## config.mk

```make
export PLATFORM = ihp-sg13g2
export DESIGN_NAME = display_out_fifo
export DESIGN_NICKNAME = d
export VERILOG_FILES = /design/src/rtl/display_out_fifo_pkg.sv /design/src/rtl/display_out_fifo_sync_fifo.sv /design/src/rtl/display_out_fifo.sv
export SDC_FILE = /design/constraint.sdc
export NUM_CORES = 1
export LEC_CHECK = 0
export ABC_AREA = 0
export BUFFER_PORTS_ARGS = -buffer_cell sg13g2_buf_2
export CAP_MARGIN = 40
export CORE_AREA = 35 35 173 189
export DETAILED_ROUTE_END_ITERATION = 7
export DIE_AREA = 0 0 208 224
export GPL_ROUTABILITY_DRIVEN = 1
export GPL_TIMING_DRIVEN = 0
export HOLD_SLACK_MARGIN = 0.02
export PLACE_DENSITY = 0.8
export SETUP_SLACK_MARGIN = 0.1
export SKIP_CTS_REPAIR_TIMING = 1
export SKIP_LAST_GASP = 1
export SYNTH_ARGS = -nofsm -noshare
export SYNTH_HDL_FRONTEND = slang
export SYNTH_HIERARCHICAL = 1
export SYNTH_SLANG_ARGS = --single-unit
```

## constraint.sdc

```tcl
create_clock -name clk7 -period 2.57 [get_ports clk7]
set_clock_uncertainty 0.05 [all_clocks]
set_input_delay 0.1285 -clock clk7 [delete_from_list [all_inputs] [get_ports clk7]]
set_output_delay 0.1285 -clock clk7 [all_outputs]
set_load 0.005 [all_outputs]
```

## src/rtl/display_out_fifo_pkg.sv

```systemverilog
// Shared definitions for the CPU-side display port.
// Bus addresses, DSPCR bit positions and register select encoding.
package display_out_fifo_pkg;

    localparam logic [15:0] ADDR_DSP   = 16'hD012;
    localparam logic [15:0] ADDR_DSPCR = 16'hD013;

    localparam int DSP_BUSY     = 7;
    localparam int DSPCR_OVF    = 7;
    localparam int DSPCR_CNT_HI = 4;
    localparam int DSPCR_CNT_LO = 0;

    typedef enum logic {
        REG_DSP   = 1'b0,
        REG_DSPCR = 1'b1
    } reg_sel_e;

endpackage

```

## src/rtl/display_out_fifo_sync_fifo.sv

```systemverilog
// Single-clock register-array FIFO with flush; head is read combinationally.
// Ports: clk7/reset, flush, push/wdata, pop/rdata, count, full, empty.
module sync_fifo #(
    parameter int WIDTH = 7,
    parameter int DEPTH = 16
) (
    input  logic                     clk7,
    input  logic                     reset,
    input  logic                     flush,
    input  logic                     push,
    input  logic                     pop,
    input  logic [WIDTH-1:0]         wdata,
    output logic [WIDTH-1:0]         rdata,
    output logic [$clog2(DEPTH):0]   count,
    output logic                     full,
    output logic                     empty
);

    localparam int AW = $clog2(DEPTH);
    localparam int CW = AW + 1;

    logic [WIDTH-1:0] mem_q [DEPTH];
    logic [AW-1:0]    wr_ptr_q;
    logic [AW-1:0]    rd_ptr_q;
    logic [CW-1:0]    count_q;
    logic             do_push;
    logic             do_pop;

    assign full    = (count_q == CW'(DEPTH));
    assign empty   = (count_q == '0);
    assign do_push = push & ~full & ~flush;
    assign do_pop  = pop & ~empty & ~flush;
    assign count   = count_q;
    assign rdata   = mem_q[rd_ptr_q];

    // Pointers wrap naturally because DEPTH is a power of two.
    always_ff @(posedge clk7) begin
        if (reset) begin
            wr_ptr_q <= '0;
            rd_ptr_q <= '0;
            count_q  <= '0;
        end else if (flush) begin
            rd_ptr_q <= wr_ptr_q;
            count_q  <= '0;
        end else begin
            if (do_push) wr_ptr_q <= wr_ptr_q + 1'b1;
            if (do_pop)  rd_ptr_q <= rd_ptr_q + 1'b1;
            if (do_push & ~do_pop)      count_q <= count_q + 1'b1;
            else if (do_pop & ~do_push) count_q <= count_q - 1'b1;
        end
    end

    always_ff @(posedge clk7) begin
        if (do_push) mem_q[wr_ptr_q] <= wdata;
    end

endmodule

```

## src/rtl/display_out_fifo.sv

```systemverilog
// Display port DSP/DSPCR with character FIFO, sticky overflow and optional pacing.
// Ports: 6502 bus (cs/address/we/din/dout), renderer stream (char_*), cls flush.
module display_out_fifo
    import display_out_fifo_pkg::*;
#(
    parameter int DEPTH       = 16,
    parameter int PACE_CYCLES = 0
) (
    input  logic       clk7,
    input  logic       reset,
    input  logic       cpu_clken,
    input  logic       cs,
    input  logic       address,
    input  logic       we,
    input  logic [7:0] din,
    output logic [7:0] dout,
    output logic       char_valid,
    output logic [6:0] char_data,
    input  logic       char_ready,
    input  logic       cls
);

    localparam int CW = $clog2(DEPTH) + 1;

    reg_sel_e      sel;
    logic          bus_wr;
    logic          dsp_wr;
    logic          cr_wr;
    logic          push;
    logic          pop;
    logic          drop;
    logic          full;
    logic          empty;
    logic          busy;
    logic          pace_hold;
    logic [6:0]    head;
    logic [CW-1:0] count;
    logic [4:0]    count5;

    logic [6:0]    last_char_q, last_char_d;
    logic          ovf_q, ovf_d;

    assign sel    = reg_sel_e'(address);
    assign bus_wr = cs & we & cpu_clken;
    assign dsp_wr = bus_wr & (sel == REG_DSP);
    assign cr_wr  = bus_wr & (sel == REG_DSPCR);

    // A flush swallows writes without flagging them as overflow.
    assign push = dsp_wr & ~full & ~cls;
    assign drop = dsp_wr & full & ~cls;

    assign char_valid = ~empty & ~pace_hold;
    assign char_data  = empty ? 7'h00 : head;
    assign pop        = char_valid & char_ready;

    sync_fifo #(
        .WIDTH (7),
        .DEPTH (DEPTH)
    ) u_fifo (
        .clk7  (clk7),
        .reset (reset),
        .flush (cls),
        .push  (push),
        .pop   (pop),
        .wdata (din[6:0]),
        .rdata (head),
        .count (count),
        .full  (full),
        .empty (empty)
    );

    if (PACE_CYCLES == 0) begin : g_nopace
        assign pace_hold = 1'b0;
    end else begin : g_pace
        localparam int PW = $clog2(PACE_CYCLES + 1);

        logic [PW-1:0] pace_cnt_q, pace_cnt_d;

        // Loading PACE_CYCLES-1 on a pop spaces pops exactly PACE_CYCLES apart.
        always_comb begin
            pace_cnt_d = pace_cnt_q;
            if (cls)                    pace_cnt_d = '0;
            else if (pop)               pace_cnt_d = PW'(PACE_CYCLES - 1);
            else if (pace_cnt_q != '0)  pace_cnt_d = pace_cnt_q - 1'b1;
        end

        always_ff @(posedge clk7) begin
            if (reset) pace_cnt_q <= '0;
            else       pace_cnt_q <= pace_cnt_d;
        end

        assign pace_hold = (pace_cnt_q != '0);
    end

    always_comb begin
        last_char_d = last_char_q;
        ovf_d       = ovf_q;
        if (push)                  last_char_d = din[6:0];
        if (drop)                  ovf_d = 1'b1;
        else if (cr_wr && din[7])  ovf_d = 1'b0;
    end

    always_ff @(posedge clk7) begin
        if (reset) begin
            last_char_q <= 7'h00;
            ovf_q       <= 1'b0;
        end else begin
            last_char_q <= last_char_d;
            ovf_q       <= ovf_d;
        end
    end

    assign busy   = full | pace_hold;
    assign count5 = 5'(count);

    always_comb begin
        dout = 8'h00;
        unique case (sel)
            REG_DSP:   dout = {busy, last_char_q};
            REG_DSPCR: dout = {ovf_q, 2'b00, count5};
            default:   dout = 8'h00;
        endcase
    end

endmodule
```

== After elaboration in Yosys (flattened, before gate mapping) ==
Memories as Yosys holds them, arrays and structs flattened. A register that Yosys moved wholly into a read port is not among the register bits.
Cells that the tools add are included.

* Register bits after elaboration: 21
* Memory bits (writable): 112
* Bits of input ports: 16
* Output and inout bits: 16
* Word-level logic and storage cells: 51
* Memories kept: 1

* Add/subtract/negate cells: 4
* Equality and inequality tests: 1
* Multiplexer cells: 12
* Bitwise logic cells: 21
* Reduce and logical (&&, ||, !) cells: 7

{| class="wikitable"
|+ Memories
! memory !! words !! bits a word !! read ports !! clocked after memory_dff !! write ports !! line !! text
|-
| u_fifo.mem_q || 16 || 7 || 1 || 1 || 1 || display_out_fifo_sync_fifo.sv:22 || <nowiki>logic [WIDTH-1:0] mem_q [DEPTH];</nowiki>
|}

{| class="wikitable"
|+ Operators with widths
! cell !! count
|-
| $mux W4 || 4
|-
| $pmux W8 S2 || 1
|-
| $and A1 B1 Y1 || 15
|-
| $mux W5 || 2
|-
| $add A4 B1 Y4 const B || 2
|-
| $mux W7 || 1
|-
| $not A1 Y1 || 6
|-
| $reduce_bool A2 Y1 || 3
|-
| $add A5 B1 Y5 const B || 1
|-
| $eq A5 B5 Y1 const B || 1
|-
| $logic_not A5 Y1 || 1
|-
| $sub A5 B1 Y5 const B || 1
|-
| $mux W1 || 4
|-
| $reduce_and A2 Y1 || 1
|-
| $reduce_or A2 Y1 || 1
|-
| $logic_and A1 B1 Y1 || 1
|}

== Logic depth before layout (Yosys ltp) ==
Gate-level depths: netlist of run 1.

* Word-level depth: 11
* Mapped depth: 12
* Depth with buffers taken out: 8

== Hierarchy ==
The synthesis of run 1 kept the hierarchy.

{| class="wikitable"
|+ Modules (own cells, without submodules)
! module !! times used !! cells each !! area each (um^2) !! seq. area each (um^2)
|-
| sync_fifo || 1 || 439 || 11261.9 || 6319.6
|-
| display_out_fifo || 1 || 57 || 948.9 || 391.9
|}

== Worst setup path before layout of run 1 ==
OpenSTA, ideal clock, no wires.

* Kind: reg2reg
* Start point: register u_fifo.count_q[0] (netlist: u_fifo/count[0])
* End point: memory u_fifo.mem_q[15][0]
* Setup time: 0.122 ns
* Data arrival time: 1.755 ns
* Required time: 2.398 ns
* Path slack: 0.642 ns
* Cell stages (with the launch flop): 12
* Path buffers: 3
* Path through: dfrbpq_1 -> buf_16 -> nor4_2 -> and2_1 -> nor4_2 -> buf_2 -> nand2b_2 -> a21oi_1 -> nand3_1 -> nor3_1 -> buf_2 -> mux2_1

* Longest elaborated chain between the ends: 8

{| class="wikitable"
|+ Ends and longest elaborated chain
! element !! line !! text
|-
| start, declared || display_out_fifo_sync_fifo.sv:25 || <nowiki>logic [CW-1:0] count_q;</nowiki>
|-
| start signal, assigned || display_out_fifo_sync_fifo.sv:48 || <nowiki>if (do_push & ~do_pop) count_q <= count_q + 1'b1;</nowiki>
|-
| start signal, assigned || display_out_fifo_sync_fifo.sv:49 || <nowiki>else if (do_pop & ~do_push) count_q <= count_q - 1'b1;</nowiki>
|-
| $eq A5 B5 Y1 || display_out_fifo_sync_fifo.sv:29 || <nowiki>assign full = (count_q == CW'(DEPTH));</nowiki>
|-
| net busy || display_out_fifo.sv:34 || <nowiki>logic busy;</nowiki>
|-
| $not A1 Y1 || display_out_fifo.sv:49 || <nowiki>assign push = dsp_wr & ~full & ~cls;</nowiki>
|-
| $and A1 B1 Y1 (2 in a row) || display_out_fifo.sv:49 ||
|-
| net push || display_out_fifo.sv:29 || <nowiki>logic push;</nowiki>
|-
| $and A1 B1 Y1 (2 in a row) || display_out_fifo_sync_fifo.sv:31 || <nowiki>assign do_push = push & ~full & ~flush;</nowiki>
|-
| $mux W1 || display_out_fifo_sync_fifo.sv:54 || <nowiki>if (do_push) mem_q[wr_ptr_q] <= wdata;</nowiki>
|-
| $mux W1 (not written as such) || display_out_fifo_sync_fifo.sv:54 ||
|-
| end, declared || display_out_fifo_sync_fifo.sv:22 ||
|}

The timed path passes the listed nets, and every way through them passes these cells.

==> flow_summary.yaml, run 1 <==
yosys:
  syn_area_per_cell_um2: 24.6
  synth_common_cells: "dfrbpq_1, mux2_1, mux4_1"
  synth_comb_area_leader: "multiplexers"
  yosysTopAreaCell: "dfrbpq_1"
  syn_area_um2: 12200
  synth_most_common_cell: "dfrbpq_1"
  syn_inst: 496
  synth_compound_area_frac: 0.0209
  synth.top_cell.area_share: 0.550
  yosys.cell_types.count: 36
  synth-seq-cells: 137
  synth_xor_area_frac: 0.00951
  synthMuxAreaShare: 0.298
  yosysWarnings: 4
  yosys.area_share.simple: 0.0759
  synthTopCellsByArea: "dfrbpq_1, mux2_1, mux4_1"
  seq_area_frac_synth: 0.550
  synth_top_flop_cell: "dfrbpq_1"
cells_and_area:
  fin_util: 0.740
  fillers: 803
  drive_gt1_frac: 0.163
  diodes: 0
  nNetsFinal: 764
  syn2layout_area_growth_pct: 26.2
floorplanning:
  die_y_um: 224
  io-pin-count: 32
  rows: 40
  die_w_um: 208
  core_um2: 20800
  tapCellCount: 0
  design.die.area_um2: 46600
  initial_utilization: 0.586
routing:
  postRouteAntennaNets: 0
  drt_wl_total_mm: 22.5
  drt_iter0_drc: 250
  drt-metal2-wl_mm: 12.3
  drc: 0
  wl_per_cell_um: 29.9
  dr_wl_metal4_um: 425
  dr_wl_metal3_mm: 9.87
  dr.pass1.iters: 4
  vias: 4470
  vias_per_cell: 5.92
run_status:
  failed_checks: "max-fanout violations"
  status: "finished with violations"
worst_setup_path:
  r2r_cells: 9
  cp_max_fo: 8
  reg2reg_setup_slack_ps: 310
  worstSetupPathType: "register to primary output"
  end_kind: "primary output"
  critPathLaunchType: "register"
  crit_required_ps: 2390
  cp.arrival_ps: 2180
grt:
  gr-max-usage-layer: "Metal2"
  gr-usage-metal3: 0.102
  use_metal4: 0
  gr-total-overflow: 0
  antenna_found_initial: 0
  grt_pass1_wl_mm: 33.9
  grt_max_degree: 17
  metal2_usage: 0.159
  grt_pass1_vias: 4731
  grt_util_all_layers: 0.0640
placement:
  dp_slack_ps: -50.8
  place.gp.congestion: 0.520
  numPortBuffers: 31
  dp_hpwl_mm: 16.3
power:
  ir_drop_mv: 6.00
  powerDensity_nw_per_um2: 374
  leakage_uw: 0.463
cts:
  cts_tree: "done"
  path_clk_slew_ps: 30
  cts_buffer_depth: 3
  insertion_delay_ps: 370
  cts_buffers: 49
  clock_sinks: 137
  cts-htree-levels: 5
  clockRootBuffer: "buf_8"
timing:
  final-setup-viol-count: 0
  drv_fanout: 1
  post-route-period-util: 0.917
  rsz0062_at_grt: "false"
  drv_slew: 0
  slew_headroom: 0.849
  fmax_mhz: 424
  hold_violations: 0
  setup_tns_ps: 0
  min_period_ps: 2360
  worstMarginPinSlew_ps: 379
  worst_slack_ps: 214
hold_path:
  whs_path_depth: 3
  hp-class: "input pin to register"
job:
  max_cap_viol_count: 0
routing by layer:
layer   part of all wire  up-vias
Metal1                 -     2296
Metal2              0.54     2082
Metal3              0.44       92
Metal4             0.019        0
Metal5                 0        -
power by group:
group	switching [uW]	internal (uW)	total, uW
Combinational	91.7	104	196
Sequential	8.28	2930	2930
Clock	782	1850	2630
Total	882	4880	5770
flip-flops by register name, indices dropped and copies added (netlist names), named ones only:
| register | count |
|---|---|
| last_char_q | 7 |
| ovf_q | 1 |
| u_fifo/rd_ptr_q | 4 |
| u_fifo/mem_q | 112 |
| u_fifo/wr_ptr_q | 4 |
| u_fifo/count | 5 |
final timing paths:
path	to	from
max	char_data[5]	register
min	last_char_q[3]$_SDFFE_PP0P_	reset
max reg2reg	ovf_q$_SDFFE_PP0P_	u_fifo/count[0]$_SDFFE_PP0P_
min reg2reg	u_fifo/mem_q[14][6]$_DFFE_PP_	u_fifo/mem_q[14][6]$_DFFE_PP_
per-stage QoR:
step | instance area, um^2 | cells | total power, uW | hold WS (ps)
2_1_floorplan | 13200 | 631 | 3090 | 232
6_report | 15400 | 755 | 5770 | 13.5
4_1_cts | 15200 | 741 | 5770 | -46.6
5_1_grt | 15400 | 755 | 5900 | 23.2
3_3_place_gp | 13500 | 662 | 3130 | 247
3_5_place_dp | 13600 | 683 | 3140 | 259
cells in the final DEF (no fill, tap or decap):
cell	synthesis	layout
a21o_1	1	1
a21oi_1	11	10
a21oi_2	0	1
a221oi_1	1	1
a22oi_1	1	1
and2_1	3	3
and2_2	1	1
buf_1	25	44
buf_16	1	17
buf_2	21	55
buf_4	4	4
buf_8	1	34
dfrbpq_1	137	137
dlygate4sd3_1	0	13
inv_1	9	18
mux2_1	127	127
mux4_1	35	35
nand2_1	20	20
nand2b_1	2	2
nand2b_2	1	1
nand3_1	7	7
nand3b_1	2	2
nand4_1	1	1
nor2_1	16	16
nor2b_1	26	26
nor3_1	6	6
nor3_2	3	3
nor4_2	2	2
o21ai_1	13	13
or2_1	2	2
or2_2	2	2
or3_1	1	1
or3_2	2	2
or4_1	1	1
or4_2	1	1
tiehi	2	137
xnor2_1	7	7
xor2_1	1	1
area by class of cell:
cell class	count	area [um^2]	share of cell area
Clock buffer	49	1500	0.0976
Buffer	52	499	0.0324
Clock inverter	9	49.0	0.00318
Sequential cell	137	6710	0.436
Tie cell	137	994	0.0645
Multi-Input combinational cell	296	4940	0.321
Timing Repair Buffer	66	659	0.0427
Inverter	9	49.0	0.00318
cell families (layout without fill, tap and decap cells):
group	Yosys count	after routing
other cells	2	137
mux	162	162
simple gates	99	99
compound gates	27	27
xor+xnor	8	8
buf+inv	61	185
flops	137	137
critical path: stages (launching register included):
cell,delay [ps]
dfrbpq_1,170
buf_2,110
buf_1,330
buf_2,230
buf_2,260
mux4_1,320
mux4_1,220
nor2b_1,90
buf_2,90
(Power assumes the default switching activity.)
==> inputs of run 2 (changes only) <==
--- a/config.mk
+++ b/config.mk
@@ -15,7 +15,7 @@
 export GPL_TIMING_DRIVEN = 0
 export HOLD_SLACK_MARGIN = 0.02
 export PLACE_DENSITY = 0.8
-export SETUP_SLACK_MARGIN = 0.1
+export SETUP_SLACK_MARGIN = 0.5
 export SKIP_CTS_REPAIR_TIMING = 1
 export SKIP_LAST_GASP = 1
 export SYNTH_ARGS = -nofsm -noshare
==> run 2 against run 1 <==
Flip-flop and latch count did not move. Non-clock buffer count is 12 higher. Routed wire length is 2.1% higher. Combinational power hardly changed. Largest cell class unchanged. Clock-buffer cell count unchanged. Die area did not move. The run still ends with max-fanout violations unresolved. Largest power group unchanged. Final cell count grew 1.6%. First-iteration DRC count decreased by 4.4%.
==> flow_summary.yaml, run 2 (synthesis results as in run 1) <==
routing:
  postRouteAntennaNets: 0
  dr.pass1.iters: 4
  dr_wl_metal3_mm: 9.95
  drt_iter0_drc: 239
  drt_wl_total_mm: 23.0
  vias: 4526
  drt-metal2-wl_mm: 12.5
  wl_per_cell_um: 30.0
  dr_wl_metal4_um: 601
  vias_per_cell: 5.90
  drc: 0
worst_setup_path:
  cp_slowest_cell: "or4_1"
  critPathLaunchType: "register"
  cp.arrival_ps: 2150
  critPathMaxStageDelay_ps: 220
  cp_common_cell: "buf_4"
  crit_required_ps: 2750
  worstSetupPathType: "register to register"
  worst_r2r_startpoint: "u_fifo/count[0]$_SDFFE_PP0P_"
  r2r_end: "u_fifo/count[3]$_SDFFE_PP0P_"
  critPathLaunch: "u_fifo/count[0]$_SDFFE_PP0P_"
  r2r_cells: 13
  cp_max_fo: 8
  path_cells: "buf_16 -> buf_2 -> or4_1 -> buf_4 -> nor2_1 -> nor2b_1 -> buf_4 -> buf_1 -> nand3b_1 -> o21ai_1 -> nand4_1 -> or3_1 -> a21oi_1"
  reg2reg_setup_slack_ps: 600
  end_kind: "register"
timing:
  min_period_ps: 1970
  fmax_mhz: 507
  worstMarginPinSlew_ps: 374
  post-route-period-util: 0.767
  final-setup-viol-count: 0
  drv_fanout: 1
  hold_violations: 0
  slew_headroom: 0.851
  setup_tns_ps: 0
  drv_slew: 0
  whs_ps: 13.8
  rsz0062_at_grt: "false"
floorplanning:
  io-pin-count: 32
  design.die.area_um2: 46600
  core_um2: 20800
  initial_utilization: 0.586
  die_y_um: 224
  rows: 40
  die_w_um: 208
  tapCellCount: 0
cts:
  cts-htree-levels: 5
  clock_sinks: 137
  cts_buffers: 49
  cts_tree: "done"
  cts_buffer_depth: 3
  clockRootBuffer: "buf_8"
  insertion_delay_ps: 370
  path_clk_slew_ps: 20
cells_and_area:
  fillers: 786
  syn2layout_area_growth_pct: 27.8
  diodes: 0
  nNetsFinal: 776
  regArea_um2: 6710
  largest_reg_flops: 112
  stdcell_count: 767
  mostFrequentLayoutCell: "tiehi"
  final_cell_area_um2: 15600
  top_register: "u_fifo/mem_q"
  drive_gt1_frac: 0.172
  final_cell_mix: "tiehi, dfrbpq_1, mux2_1"
  multi_input_area_um2: 4950
placement:
  post-place-cells: 683
  place.gp.congestion: 0.520
  placed_cell_area_um2: 13600
  dp_hpwl_mm: 16.3
  numPortBuffers: 31
power:
  power_uw: 5770
  ir_drop_mv: 5.98
  leakage_uw: 0.456
  powerDensity_nw_per_um2: 369
grt:
  grt_util_all_layers: 0.0640
  antenna_found_initial: 0
  grt_max_degree: 17
  grt_pass1_wl_mm: 33.9
  gr-total-overflow: 0
  grt_pass1_vias: 4731
hold_path:
  whs_path_depth: 3
  hold_path.startpoint: "reset"
  hp-class: "input pin to register"
  worst_hold_path.endpoint: "last_char_q[3]$_SDFFE_PP0P_"
run_status:
  failed_checks: "max-fanout violations"
  status: "finished with violations"
job:
  max_cap_viol_count: 0
==> run 2: cell types whose count changed in the layout (fill, tap and decap cells not counted), sizes merged <==
cell | before | now
buf | 154 | 166
==> run 2: worst max-delay path by stage <==
stage,cells after the start,endpoint,slack (ps)
after floorplan,11,u_fifo/mem_q[15][0]$_DFFE_PP_,640
after global placement,11,u_fifo/mem_q[15][5]$_DFFE_PP_,140
after detailed placement,12,u_fifo/mem_q[15][2]$_DFFE_PP_,-50
after CTS,12,u_fifo/mem_q[15][2]$_DFFE_PP_,-80
after global routing,12,u_fifo/mem_q[15][2]$_DFFE_PP_,470
final,13,u_fifo/count[3]$_SDFFE_PP0P_,600
==> run 2: stage by stage <==
stage	util	worst slack [ps]
floorplan	-	642
global placement	0.647	142
detailed placement	0.654	-50.8
CTS	0.729	-78.3
global route	0.749	474
finish	0.749	598
==> run 2: report_power, final <==
part	total [uW]	internal, uW	switching [uW]
clock network	2630	1850	780
registers	2930	2930	8.40
logic	198	106	91.6
total	5770	4890	880
==> run 2: layer usage <==
| metal | track usage | vias to the layer above | part of all wire |
|---|---|---|---|
| Metal4 | 0 | 2 | 0.026 |
| Metal2 | 0.159 | 2102 | 0.54 |
| Metal3 | 0.102 | 103 | 0.43 |
| Metal1 | - | 2319 | - |
| Metal5 | 0 | - | 0 |
==> run 2: area by class of cell <==
class,count,area share
Timing Repair Buffer,78,0.0513
Clock inverter,9,0.00314
Buffer,52,0.0351
Sequential cell,137,0.430
Inverter,9,0.00314
Clock buffer,49,0.0964
Multi-Input combinational cell,296,0.317
Tie cell,137,0.0637
==> run 2: critical path, delay by kind of cell, from the launching register on <==
kind                   cells  cell delay (ps)
and+or+nand+nor            6              870
AOI/OAI and AO/OA          2              210
DFF                        1              210
buffers and inverters      5              490
